$ cat config.mk
export PLATFORM = ihp-sg13g2
export DESIGN_NAME = pc_sequencer_flat
export DESIGN_NICKNAME = d
export VERILOG_FILES = /design/src/rtl/pc_sequencer_if.sv /design/src/rtl/pc_sequencer.sv /design/src/flat_wrapper.sv
export SDC_FILE = /design/constraint.sdc
export NUM_CORES = 1
export LEC_CHECK = 0
export ABC_AREA = 1
export BUFFER_PORTS_ARGS = -buffer_cell sg13g2_buf_2
export CAP_MARGIN = 20
export CORE_AREA = 24 24 87 90
export DETAILED_ROUTE_END_ITERATION = 10
export DIE_AREA = 0 0 111 114
export GPL_TIMING_DRIVEN = 0
export SYNTH_ARGS = -nofsm -noshare
export SYNTH_HDL_FRONTEND = slang
export SYNTH_SLANG_ARGS = --single-unit
$ cat constraint.sdc
create_clock -name clk -period 1.04 [get_ports clk]
set_input_delay 0.26 -clock clk [delete_from_list [all_inputs] [get_ports clk]]
set_output_delay 0.26 -clock clk [all_outputs]
set_load 0.005 [all_outputs]
$ cat src/rtl/pc_sequencer_if.sv
// Request/response bundle between the PC sequencer and its surrounding fetch logic.
// The master side raises requests and owns the PC register; the slave side is the sequencer.
interface pc_sequencer_if;
  localparam int unsigned PC_W = 4;

  logic [PC_W-1:0] pc_value;
  logic            stall;
  logic            halt_req;
  logic            resume_req;
  logic            jump_req;
  logic [PC_W-1:0] jump_addr;
  logic            irq_req;
  logic            iret_req;
  logic            call_req;
  logic            ret_req;
  logic            pc_load;
  logic [PC_W-1:0] pc_load_value;
  logic            irq_ack;
  logic            stk_err;
  logic [1:0]      state;

  modport master (
    output pc_value, stall, halt_req, resume_req, jump_req, jump_addr,
           irq_req, iret_req, call_req, ret_req,
    input  pc_load, pc_load_value, irq_ack, stk_err, state
  );

  modport slave (
    input  pc_value, stall, halt_req, resume_req, jump_req, jump_addr,
           irq_req, iret_req, call_req, ret_req,
    output pc_load, pc_load_value, irq_ack, stk_err, state
  );
endinterface

$ cat src/rtl/pc_sequencer.sv
// PC sequencer: picks one PC action per cycle (boot, irq, iret, call/ret, jump, halt, stall, increment).
// Define PC_SEQ_RETSTACK_EN to build in the 4-entry subroutine return stack.
module pc_sequencer #(
  parameter logic [3:0] BOOT_ADDR  = 4'h0,
  parameter logic [3:0] IRQ_VECTOR = 4'hC
) (
  input  logic           clk,
  input  logic           reset,
  pc_sequencer_if.slave  bus
);

  localparam int unsigned PC_W = 4;

  localparam logic [1:0] ST_BOOT = 2'b00;
  localparam logic [1:0] ST_RUN  = 2'b01;
  localparam logic [1:0] ST_IRQ  = 2'b10;
  localparam logic [1:0] ST_HALT = 2'b11;

  logic [1:0]      state_q, state_d;
  logic [1:0]      hret_q, hret_d;
  logic [PC_W-1:0] epc_q, epc_d;
  logic [PC_W-1:0] pc_inc;

  logic            pc_load_c;
  logic [PC_W-1:0] pc_load_value_c;
  logic            irq_ack_c;
  logic            stk_err_c;

  assign pc_inc = bus.pc_value + PC_W'(1);

`ifdef PC_SEQ_RETSTACK_EN
  localparam int unsigned STK_DEPTH = 4;
  localparam int unsigned STK_IDX_W = 2;
  localparam int unsigned SP_W      = 3;

  logic [PC_W-1:0] stk_q [STK_DEPTH];
  logic [SP_W-1:0] sp_q, sp_d;
  logic            push_c;
  logic            stk_full;
  logic            stk_empty;
  logic [PC_W-1:0] stk_top;

  assign stk_full  = (sp_q == SP_W'(STK_DEPTH));
  assign stk_empty = (sp_q == SP_W'(0));
  assign stk_top   = stk_q[STK_IDX_W'(sp_q - SP_W'(1))];

  // Return stack storage; sp counts valid entries, push writes slot sp.
  always_ff @(posedge clk or posedge reset) begin
    if (reset) begin
      sp_q <= '0;
      for (int i = 0; i < int'(STK_DEPTH); i++) stk_q[i] <= '0;
    end else begin
      sp_q <= sp_d;
      if (push_c) stk_q[STK_IDX_W'(sp_q)] <= pc_inc;
    end
  end
`endif

  // State, exception return PC and halt-return state.
  always_ff @(posedge clk or posedge reset) begin
    if (reset) begin
      state_q <= ST_BOOT;
      hret_q  <= ST_RUN;
      epc_q   <= '0;
    end else begin
      state_q <= state_d;
      hret_q  <= hret_d;
      epc_q   <= epc_d;
    end
  end

  // Next-state and zero-latency PC control; one action per cycle in priority order.
  always_comb begin
    state_d         = state_q;
    hret_d          = hret_q;
    epc_d           = epc_q;
    pc_load_c       = 1'b0;
    pc_load_value_c = bus.pc_value;
    irq_ack_c       = 1'b0;
    stk_err_c       = 1'b0;
`ifdef PC_SEQ_RETSTACK_EN
    push_c          = 1'b0;
    sp_d            = sp_q;
`endif

    case (state_q)
      ST_BOOT: begin
        pc_load_c       = 1'b1;
        pc_load_value_c = BOOT_ADDR;
        state_d         = ST_RUN;
      end

      ST_HALT: begin
        pc_load_c = 1'b1;
        if (bus.resume_req) state_d = hret_q;
      end

      default: begin
        if (bus.irq_req && (state_q == ST_RUN)) begin
          pc_load_c       = 1'b1;
          pc_load_value_c = IRQ_VECTOR;
          epc_d           = pc_inc;
          irq_ack_c       = 1'b1;
          state_d         = ST_IRQ;
        end else if (bus.iret_req && (state_q == ST_IRQ)) begin
          pc_load_c       = 1'b1;
          pc_load_value_c = epc_q;
          state_d         = ST_RUN;
        end
`ifdef PC_SEQ_RETSTACK_EN
        else if (bus.ret_req) begin
          pc_load_c = 1'b1;
          if (stk_empty) begin
            stk_err_c = 1'b1;
          end else begin
            pc_load_value_c = stk_top;
            sp_d            = sp_q - SP_W'(1);
          end
        end else if (bus.call_req) begin
          pc_load_c = 1'b1;
          if (stk_full) begin
            stk_err_c = 1'b1;
          end else begin
            pc_load_value_c = bus.jump_addr;
            push_c          = 1'b1;
            sp_d            = sp_q + SP_W'(1);
          end
        end
`else
        // Without the stack a call degenerates to a jump and ret falls through.
        else if (bus.call_req) begin
          pc_load_c       = 1'b1;
          pc_load_value_c = bus.jump_addr;
        end
`endif
        else if (bus.jump_req) begin
          pc_load_c       = 1'b1;
          pc_load_value_c = bus.jump_addr;
        end else if (bus.halt_req) begin
          pc_load_c = 1'b1;
          hret_d    = state_q;
          state_d   = ST_HALT;
        end else if (bus.stall) begin
          pc_load_c = 1'b1;
        end
      end
    endcase

    // Reset takes effect on the outputs immediately, not at the next edge.
    if (reset) begin
      pc_load_c       = 1'b1;
      pc_load_value_c = BOOT_ADDR;
      irq_ack_c       = 1'b0;
      stk_err_c       = 1'b0;
    end
  end

  assign bus.pc_load       = pc_load_c;
  assign bus.pc_load_value = pc_load_value_c;
  assign bus.irq_ack       = irq_ack_c;
  assign bus.stk_err       = stk_err_c;
  assign bus.state         = state_q;

endmodule

$ cat src/flat_wrapper.sv
// flat-port wrapper written by rule: the top's interface ports become plain ports
module pc_sequencer_flat 
#(
  parameter logic [3:0] BOOT_ADDR  = 4'h0,
  parameter logic [3:0] IRQ_VECTOR = 4'hC
)
  (clk, reset, bus_pc_value, bus_stall, bus_halt_req, bus_resume_req, bus_jump_req, bus_jump_addr, bus_irq_req, bus_iret_req, bus_call_req, bus_ret_req, bus_pc_load, bus_pc_load_value, bus_irq_ack, bus_stk_err, bus_state);
  pc_sequencer_if bus_i ();
  input  logic clk;
  input  logic reset;
  input wire logic [$bits(bus_i.pc_value)-1:0] bus_pc_value;
  input wire logic [$bits(bus_i.stall)-1:0] bus_stall;
  input wire logic [$bits(bus_i.halt_req)-1:0] bus_halt_req;
  input wire logic [$bits(bus_i.resume_req)-1:0] bus_resume_req;
  input wire logic [$bits(bus_i.jump_req)-1:0] bus_jump_req;
  input wire logic [$bits(bus_i.jump_addr)-1:0] bus_jump_addr;
  input wire logic [$bits(bus_i.irq_req)-1:0] bus_irq_req;
  input wire logic [$bits(bus_i.iret_req)-1:0] bus_iret_req;
  input wire logic [$bits(bus_i.call_req)-1:0] bus_call_req;
  input wire logic [$bits(bus_i.ret_req)-1:0] bus_ret_req;
  output wire logic [$bits(bus_i.pc_load)-1:0] bus_pc_load;
  output wire logic [$bits(bus_i.pc_load_value)-1:0] bus_pc_load_value;
  output wire logic [$bits(bus_i.irq_ack)-1:0] bus_irq_ack;
  output wire logic [$bits(bus_i.stk_err)-1:0] bus_stk_err;
  output wire logic [$bits(bus_i.state)-1:0] bus_state;
  assign bus_i.pc_value = bus_pc_value;
  assign bus_i.stall = bus_stall;
  assign bus_i.halt_req = bus_halt_req;
  assign bus_i.resume_req = bus_resume_req;
  assign bus_i.jump_req = bus_jump_req;
  assign bus_i.jump_addr = bus_jump_addr;
  assign bus_i.irq_req = bus_irq_req;
  assign bus_i.iret_req = bus_iret_req;
  assign bus_i.call_req = bus_call_req;
  assign bus_i.ret_req = bus_ret_req;
  assign bus_pc_load = bus_i.pc_load;
  assign bus_pc_load_value = bus_i.pc_load_value;
  assign bus_irq_ack = bus_i.irq_ack;
  assign bus_stk_err = bus_i.stk_err;
  assign bus_state = bus_i.state;
  pc_sequencer #(.BOOT_ADDR(BOOT_ADDR), .IRQ_VECTOR(IRQ_VECTOR)) u_core (.clk(clk), .reset(reset), .bus(bus_i));
endmodule
* After elaboration in Yosys (flattened, before gate mapping)
Cells that the tools add are included.
Cells by class: add/subtract/negate cells 1, equality and inequality tests 6, muxes and demuxes 24, bitwise logic cells 5, reductions and logical operators 8
Operators with widths (number):
- 4-bit two-way mux | 5
- 2-bit two-way mux | 6
- 1-bit two-way mux | 11
- 5-bit by 1-bit inequality test with 1-bit output (second input constant) | 2
- 4-bit one-hot mux with 2 select lines | 1
- 6-bit AND reduction | 1
- 1-bit NOT | 5
- 5-bit nonzero test | 1
- 4-bit by 1-bit adder with 4-bit output (second input constant) | 1
- 2-bit equality test (second input constant) | 2
- 2-bit one-hot mux with 2 select lines | 1
- 4-bit AND reduction | 1
- 2-bit by 1-bit equality test with 1-bit output (second input constant) | 1
- 1-bit logical AND | 2
- 2-bit logical NOT | 1
- 2-bit inequality test (second input constant) | 1
- 2-bit AND reduction | 1
- 2-bit OR reduction | 1
Storage, ports and cells: register bits 8, input bits 18, output and inout bits 9, logic and storage cells 47

* Logic depth before layout (Yosys ltp)
Gate-level depths: netlist (run 1).
word-level depth 8, depth in mapped cells 7, mapped depth without buffers 7

* Worst setup path after synthesis (run 1)
Ideal clock, no wire load.
path kind register to output, start reg u_core.state_q[1], in the netlist u_core.bus.state[1], end out bus_pc_load_value[2], arrival time 0.835 ns, data required time 0.780 ns, path slack -0.055 ns, stages on the path, launching flop included 7, path buffers 1, path through dfrbpq_1 > buf_16 > xor2_1 > nand3_1 > a21oi_1 > nor2_1 > nor2b_1
Between the ends: cells in the longest elaborated chain, start to end 6, elaborated cells between the ends (all ways) 10, classes of those cells eq/ne: 3; mux: 4; reduce/logical: 3
Ends and longest elaborated chain:
- start: declaration | line pc_sequencer.sv:19 | logic [1:0] state_q, state_d;
- start signal: assignment | line pc_sequencer.sv:66 | state_q <= state_d;
- 2-bit equality test | line pc_sequencer.sv:105 | end else if (bus.iret_req && (state_q == ST_IRQ)) begin
- 1-bit logical AND | line pc_sequencer.sv:105
- 4-bit two-way mux | line pc_sequencer.sv:105
- 4-bit two-way mux | line pc_sequencer.sv:99 | if (bus.irq_req && (state_q == ST_RUN)) begin
- 4-bit one-hot mux with 2 select lines (*) | line pc_sequencer.sv:86 | case (state_q)
- 4-bit two-way mux (*) | line pc_sequencer.sv:150 | if (reset) begin
- end: declaration | line flat_wrapper.sv:22 | output wire logic [$bits(bus_i.pc_load_value)-1:0] bus_pc_load_value;
Every way passes the cells marked *; elsewhere a longest branch is shown, timed or not.

* Worst setup path after layout (run 1)
start reg u_core.state_q[0], in the netlist u_core.bus.state[0], end out bus_pc_load_value[3]
The elaborated chain is that of the path after synthesis.

==> metrics.cfg, run 1 <==
[global_routing]
grt_pass1_wl_um = 5240
grt_usage = 0.0380
overflow = 0
grt_max_degree = 9
grt_pass1_vias = 846
grt_antenna_before_repair = 0

[layout]
area_growth_pct = 46.0
seqCellArea_um2 = 396
layout-drive-gt1-share = 0.314
finalNonFillerCells = 153
fillCellCount = 253
antenna_cells = 0
final_cell_mix = buf_2, nand2_1, buf_1
fin_nets = 172
final_common_cell = buf_2
multi_input_area_um2 = 655

[timing]
setup_slack_ns = -0.265
finalCritPeriodShare = 1.25
worst_pin_slew_ns = 0.193
fmax_mhz = 767
slew_headroom = 0.923
finalSetupViolCount = 8
post-route-min-period_ns = 1.30
final_max_slew_viol_count = 0
finalHoldViolCount = 0
drv_fanout = 0
rsz0062_at_grt = yes
fin_worst_skew_ns = 0.00247

[yosys]
syn_inst = 98
synth_nets = 116
yosysWarnings = 1
ys_ff_latch = 8
synth-seq-area-share = 0.335
ys_types = 21
synth.avg_cell_area_um2 = 11.9
synthesis.area_um2 = 1170

[hold_path]
hp-class = reg2reg

[run_status]
failed_checks = setup timing
status = finished with violations

[die]
start_util = 0.307
core_um2 = 3800
fp-row-count = 16
fp.dieH_um = 114
die_w_um = 111
num_tap_cells = 0
die_area_um2 = 12700
num_io_pins = 27

[setup_path]
cp.arrival_ns = 1.04
cp_cell_sequence = inv_1, nand3_1, buf_4, nand3_1, a21oi_1, nor2_1, nor2b_1, buf_2
cp.required_ns = 0.78
cp_max_fo = 7
rrSetupSlack_ns = 0
critPathCaptureType = output port
start_kind = register
cp_slowest_stage_delay_ns = 0.22
cp_common_cell = nand3_1
crit_type = reg2out
slowest_stage = dfrbpq_2

[power_and_ir_drop]
p_sw_frac = 0.350
p_leak_nw = 140
comb_power_share = 0.573
p_switching_mw = 0.681
clockPowerShare = 0.070
seqPwrFrac = 0.357
p_int_mw = 1.27
ir_worst_vdd_mv = 6.16
p_per_area_nw_per_um2 = 1140

[cts]
root_buffer = buf_2
clock-sinks = 8
htreeDepth = 1
path_clk_slew_ns = 0.05
clockBufferDepth = 2
tritoncts = done
clk_latency_ns = 0.15
cts_buffers = 3
postCtsHoldBufs = 0

[placed_design]
io_buffers = 24
place_ws_ns = -0.391
dp_hpwl_um = 2520
dp_cells = 125
globalplace.congestion = 0.531

[flow_run]
maxCapViolCount = 0

[detailed_routing]
ant_nets = 0
drt_iter0_drc = 31
viasPerCell = 5.34
first_pass_iters = 4
wl_per_cell_um = 22.1
drc_errors = 0
num_vias = 817
routed_wl_um = 3390

[kinds of logic after synthesis]
logic type / share of synthesized area
AO/OA/AOI/OAI: 0.0932
XOR/XNOR: 0.0373
buffers and inverters: 0.120
flip-flops: 0.335
other: 0.00621
AND/OR/NAND/NOR: 0.408
[through the flow]
stage	utilization	power (mW)	area, µm²	TNS, ns	hold slack (ns)
after floorplan	-	1.24	1170	-0.0515	0.277
after global placement	0.365	1.44	1390	-0.813	0.297
after detailed placement	0.371	1.48	1410	-2.39	0.296
after CTS	0.422	1.81	1610	-1.44	0.312
after global routing	0.448	2.11	1710	-2.05	0.343
final	0.448	1.95	1710	-1.19	0.312
[timing repair]
item	4_1_cts	5_1_grt
setup buffers	21	11
setup endpoints to repair	13	9
gates resized for setup	13	9
pin swaps	12	9
[registers in the layout, summed over array words and instances (netlist names)]
name and cells:
u_core.bus.state 2, u_core.hret_q 2, u_core.epc_q 4
[metal layers]
layer	wire length, µm	GRT usage	up-vias
Metal1	-	-	430
Metal2	1900	0.104	374
Metal3	1430	0.0551	13
Metal5	0	0	-
Metal4	63	0	0
[synth_stat cells]
cell       n  share of area
a21oi_1    6          0.047
buf_1      2          0.012
buf_16     1          0.039
buf_2      1         0.0078
dfrbpq_1   8           0.34
inv_1     13          0.061
nand2_1   24           0.15
nand2_2    1         0.0093
nand2b_1   3          0.023
nand3_1    9          0.070
nand3b_1   1          0.011
nand4_1    4          0.037
nor2_1    10          0.062
nor2b_1    2          0.016
nor3_1     1         0.0078
nor3_2     1          0.014
nor4_1     1         0.0093
o21ai_1    6          0.047
tielo      1         0.0062
xnor2_1    2          0.025
xor2_1     1          0.012
[critical path, delay by kind of cell, from the launching register on]
family	cells	cell delay, ns
simple gates	4	0.30
flops	1	0.22
compound gates	1	0.11
buf+inv	3	0.27
[final timing paths]
path                                           from                    to  depth (start not counted)
worst min register to register      u_core.epc_q[2]       u_core.epc_q[2]                          2
min in group asynchronous                     reset   u_core.bus.state[1]                          2
worst max-delay path            u_core.bus.state[0]  bus_pc_load_value[3]                          8
max in group asynchronous                     reset      u_core.hret_q[0]                          3
worst max register to register  u_core.bus.state[1]   u_core.bus.state[0]                         10
worst min-delay path                u_core.epc_q[2]       u_core.epc_q[2]                          2
[power groups by stage]
| stage | clock network (mW) | registers (mW) | logic, mW |
|---|---|---|---|
| 2_1_floorplan | 0 | 0.690 | 0.545 |
| 3_3_place_gp | 0 | 0.701 | 0.739 |
| 3_5_place_dp | 0 | 0.707 | 0.775 |
| 6_report | 0.136 | 0.696 | 1.12 |
| 5_1_grt | 0.155 | 0.705 | 1.25 |
| 4_1_cts | 0.137 | 0.695 | 0.981 |
[layout make-up]
class,count,area share
clock buffer,4,0.0202
inverter,13,0.0426
timing repair buffer,53,0.307
multi-input combinational,72,0.384
sequential,8,0.232
tie,1,0.00426
buffer,2,0.00957
(Power assumes the default switching activity.)
==> run 2, diff against run 1 <==
CAP_MARGIN = not set   (was 20)
clock period = 1.4 ns   (was 1.04 ns; I/O delays follow)
==> run 2 against run 1 <==
  * The flow still finishes with violations (setup timing)
  * Worst hold slack worse by 0.0036 ns
  * Worst setup slack better by 0.26 ns
  * Flip-flop and latch count stayed put
  * Combinational power is 39% lower
  * Via count is 9.4% lower
  * Power is 34% lower
  * Utilization is 4.0 points lower
  * Cell count is 7.8% lower
  * Clock power is 33% lower
  * Register-to-register slack better by 0.30 ns
  * Cell area is 8.9% lower
  * Sequential share of layout area is 2.3 points higher
  * Critical endpoint is now bus_pc_load_value[2]
  * Largest cell class unchanged
  * Largest power group unchanged
  * Highest routed layer unchanged
==> metrics.cfg, run 2 (synthesis results as in run 1) <==
[run_status]
status = finished with violations
failed_checks = setup timing

[detailed_routing]
ant_nets = 0  ; unchanged
top_layer = Metal4
drc_errors = 0  ; unchanged
drt_iter0_drc = 61  ; +97%
num_vias = 740  ; -9.4%
wl_metal4_um = 98  ; +56%
first_pass_iters = 4  ; unchanged
routed_wl_um = 3000  ; -11%
wirelength_metal2_um = 1720  ; -9.4%
viasPerCell = 5.25  ; -1.7%
wl_metal3_um = 1180  ; -17%
wl_per_cell_um = 21.3  ; -3.9%

[timing]
worst_pin_slew_ns = 0.209  ; +0.0155 ns
post-route-min-period_ns = 1.40
finalCritPeriodShare = 1.00
slew_headroom = 0.917  ; -0.00616
rsz0062_at_grt = yes
finalHoldViolCount = 0  ; unchanged
setup_slack_ns = -0.00192  ; +0.263 ns
finalSetupViolCount = 2  ; -6
setup_tns_ns = -0.00312  ; +1.19 ns
fmax_mhz = 713
fin_worst_skew_ns = 0.00465  ; +0.00218 ns
final_max_slew_viol_count = 0  ; unchanged
drv_fanout = 0  ; unchanged
holdWs_ns = 0.308  ; -0.00361 ns

[setup_path]
critPathCaptureType = output port
start_kind = register
slowest_stage = dfrbpq_2
cp_slowest_stage_delay_ns = 0.21  ; about the same
cp.required_ns = 1.05  ; +0.27 ns
cp_max_fo = 6  ; -1
cp_cell_sequence = buf_8, xor2_1, nand3_1, a21oi_1, nor2_1, nor2b_1, buf_2
cp.arrival_ns = 1.05  ; about the same
crit_type = reg2out

[global_routing]
grt_pass1_vias = 724  ; -14%
grt_pass1_wl_um = 4480  ; -15%
grt_antenna_before_repair = 0  ; unchanged
overflow = 0  ; unchanged
grt_max_degree = 9  ; unchanged
grt_usage = 0.0329  ; -0.00509

[layout]
finalNonFillerCells = 141  ; -7.8%
multi_input_area_um2 = 655  ; unchanged
area_growth_pct = 32.9
largest_reg_flops = 4  ; unchanged
seqCellArea_um2 = 396  ; unchanged
largest-register = u_core.epc_q
fin_nets = 161  ; -6.4%
final_common_cell = buf_2
fillCellCount = 259  ; +2.4%
finalInstanceArea_um2 = 1550  ; -8.9%
final_util = 0.408  ; -0.0401
antenna_cells = 0  ; unchanged
layout-drive-gt1-share = 0.291  ; -0.0229
final_cell_mix = buf_2, nand2_1, buf_1

[cts]
clk_latency_ns = 0.15  ; about the same
tritoncts = done
path_clk_slew_ns = 0.05  ; about the same
htreeDepth = 1  ; unchanged
clock-sinks = 8  ; unchanged
cts_buffers = 3  ; unchanged
root_buffer = buf_2
clockBufferDepth = 2  ; unchanged

[placed_design]
place_area_um2 = 1410  ; -0.13%
dp_hpwl_um = 2320  ; -8.3%
dp_cells = 125  ; unchanged
place_ws_ns = -0.155  ; +0.235 ns
io_buffers = 24  ; unchanged
globalplace.congestion = 0.479  ; -9.8%

[power_and_ir_drop]
p_per_area_nw_per_um2 = 833  ; -27%
ir_worst_vdd_mv = 6.38  ; +3.4%
p_leak_nw = 146  ; +4.2%
fin_total_pwr_mw = 1.29  ; -34%

[die]
start_util = 0.307  ; unchanged
num_tap_cells = 0  ; unchanged
fp-row-count = 16  ; unchanged
fp.dieH_um = 114  ; unchanged
die_area_um2 = 12700  ; unchanged
die_w_um = 111  ; unchanged
core_um2 = 3800  ; unchanged
num_io_pins = 27  ; unchanged

[flow_run]
maxCapViolCount = 0  ; unchanged

[hold_path]
hp-class = reg2reg

## run 2: changes by cell type in the layout (fill, tap and decap cells not counted), sizes merged
cell / change
buf: -12
## run 2: area by class of cell
| cell class | count | area share |
|---|---|---|
| tie cells | 1 | 0.00467 |
| multi-input cells | 72 | 0.422 |
| repair buffers | 42 | 0.245 |
| inverters | 13 | 0.0456 |
| plain buffers | 2 | 0.0105 |
| clock buffers | 3 | 0.0175 |
| flip-flops and latches | 8 | 0.255 |
## run 2: power breakdown
group	internal [mW]	switching, mW
combinational	0.313	0.374
clock	0.0424	0.0492
sequential	0.473	0.0415
## run 2: path summary, 6_finish.rpt
| kind | endpoint | cells past startpoint | slack [ns] | start |
|---|---|---|---|---|
| max in group asynchronous | u_core.epc_q[0] | 3 | 0.63 | reset |
| setup reg to reg | u_core.bus.state[1] | 9 | 0.30 | u_core.bus.state[1] |
| min in group asynchronous | u_core.hret_q[1] | 2 | 0.49 | reset |
| hold / removal | u_core.epc_q[1] | 2 | 0.31 | u_core.epc_q[1] |
| hold reg to reg | u_core.epc_q[1] | 2 | 0.31 | u_core.epc_q[1] |
| setup / recovery | bus_pc_load_value[2] | 7 | -0.002 | u_core.bus.state[1] |
## run 2: what timing repair did
| action | in CTS | in global routing |
|---|---|---|
| resized for setup | 7 | 6 |
| endpoints found under the setup margin | 5 | 5 |
| cloned | 0 | 0 |
| setup buffers | 5 | 10 |
| hold buffers | 0 | 0 |
| pin swaps | 4 | 6 |
## run 2: worst max-delay path, delay by kind of cell, from the launching register on
family / cells / cell delay [ns]
xor+xnor: 1 / 0.16
flops: 1 / 0.21
simple gates: 3 / 0.27
buf+inv: 2 / 0.17
compound gates: 1 / 0.10
## run 2: routing by layer
metal   GRT usage  up-vias
Metal5          0        -
Metal4          0        0
Metal3     0.0483       13
Metal2     0.0891      317
Metal1          -      410
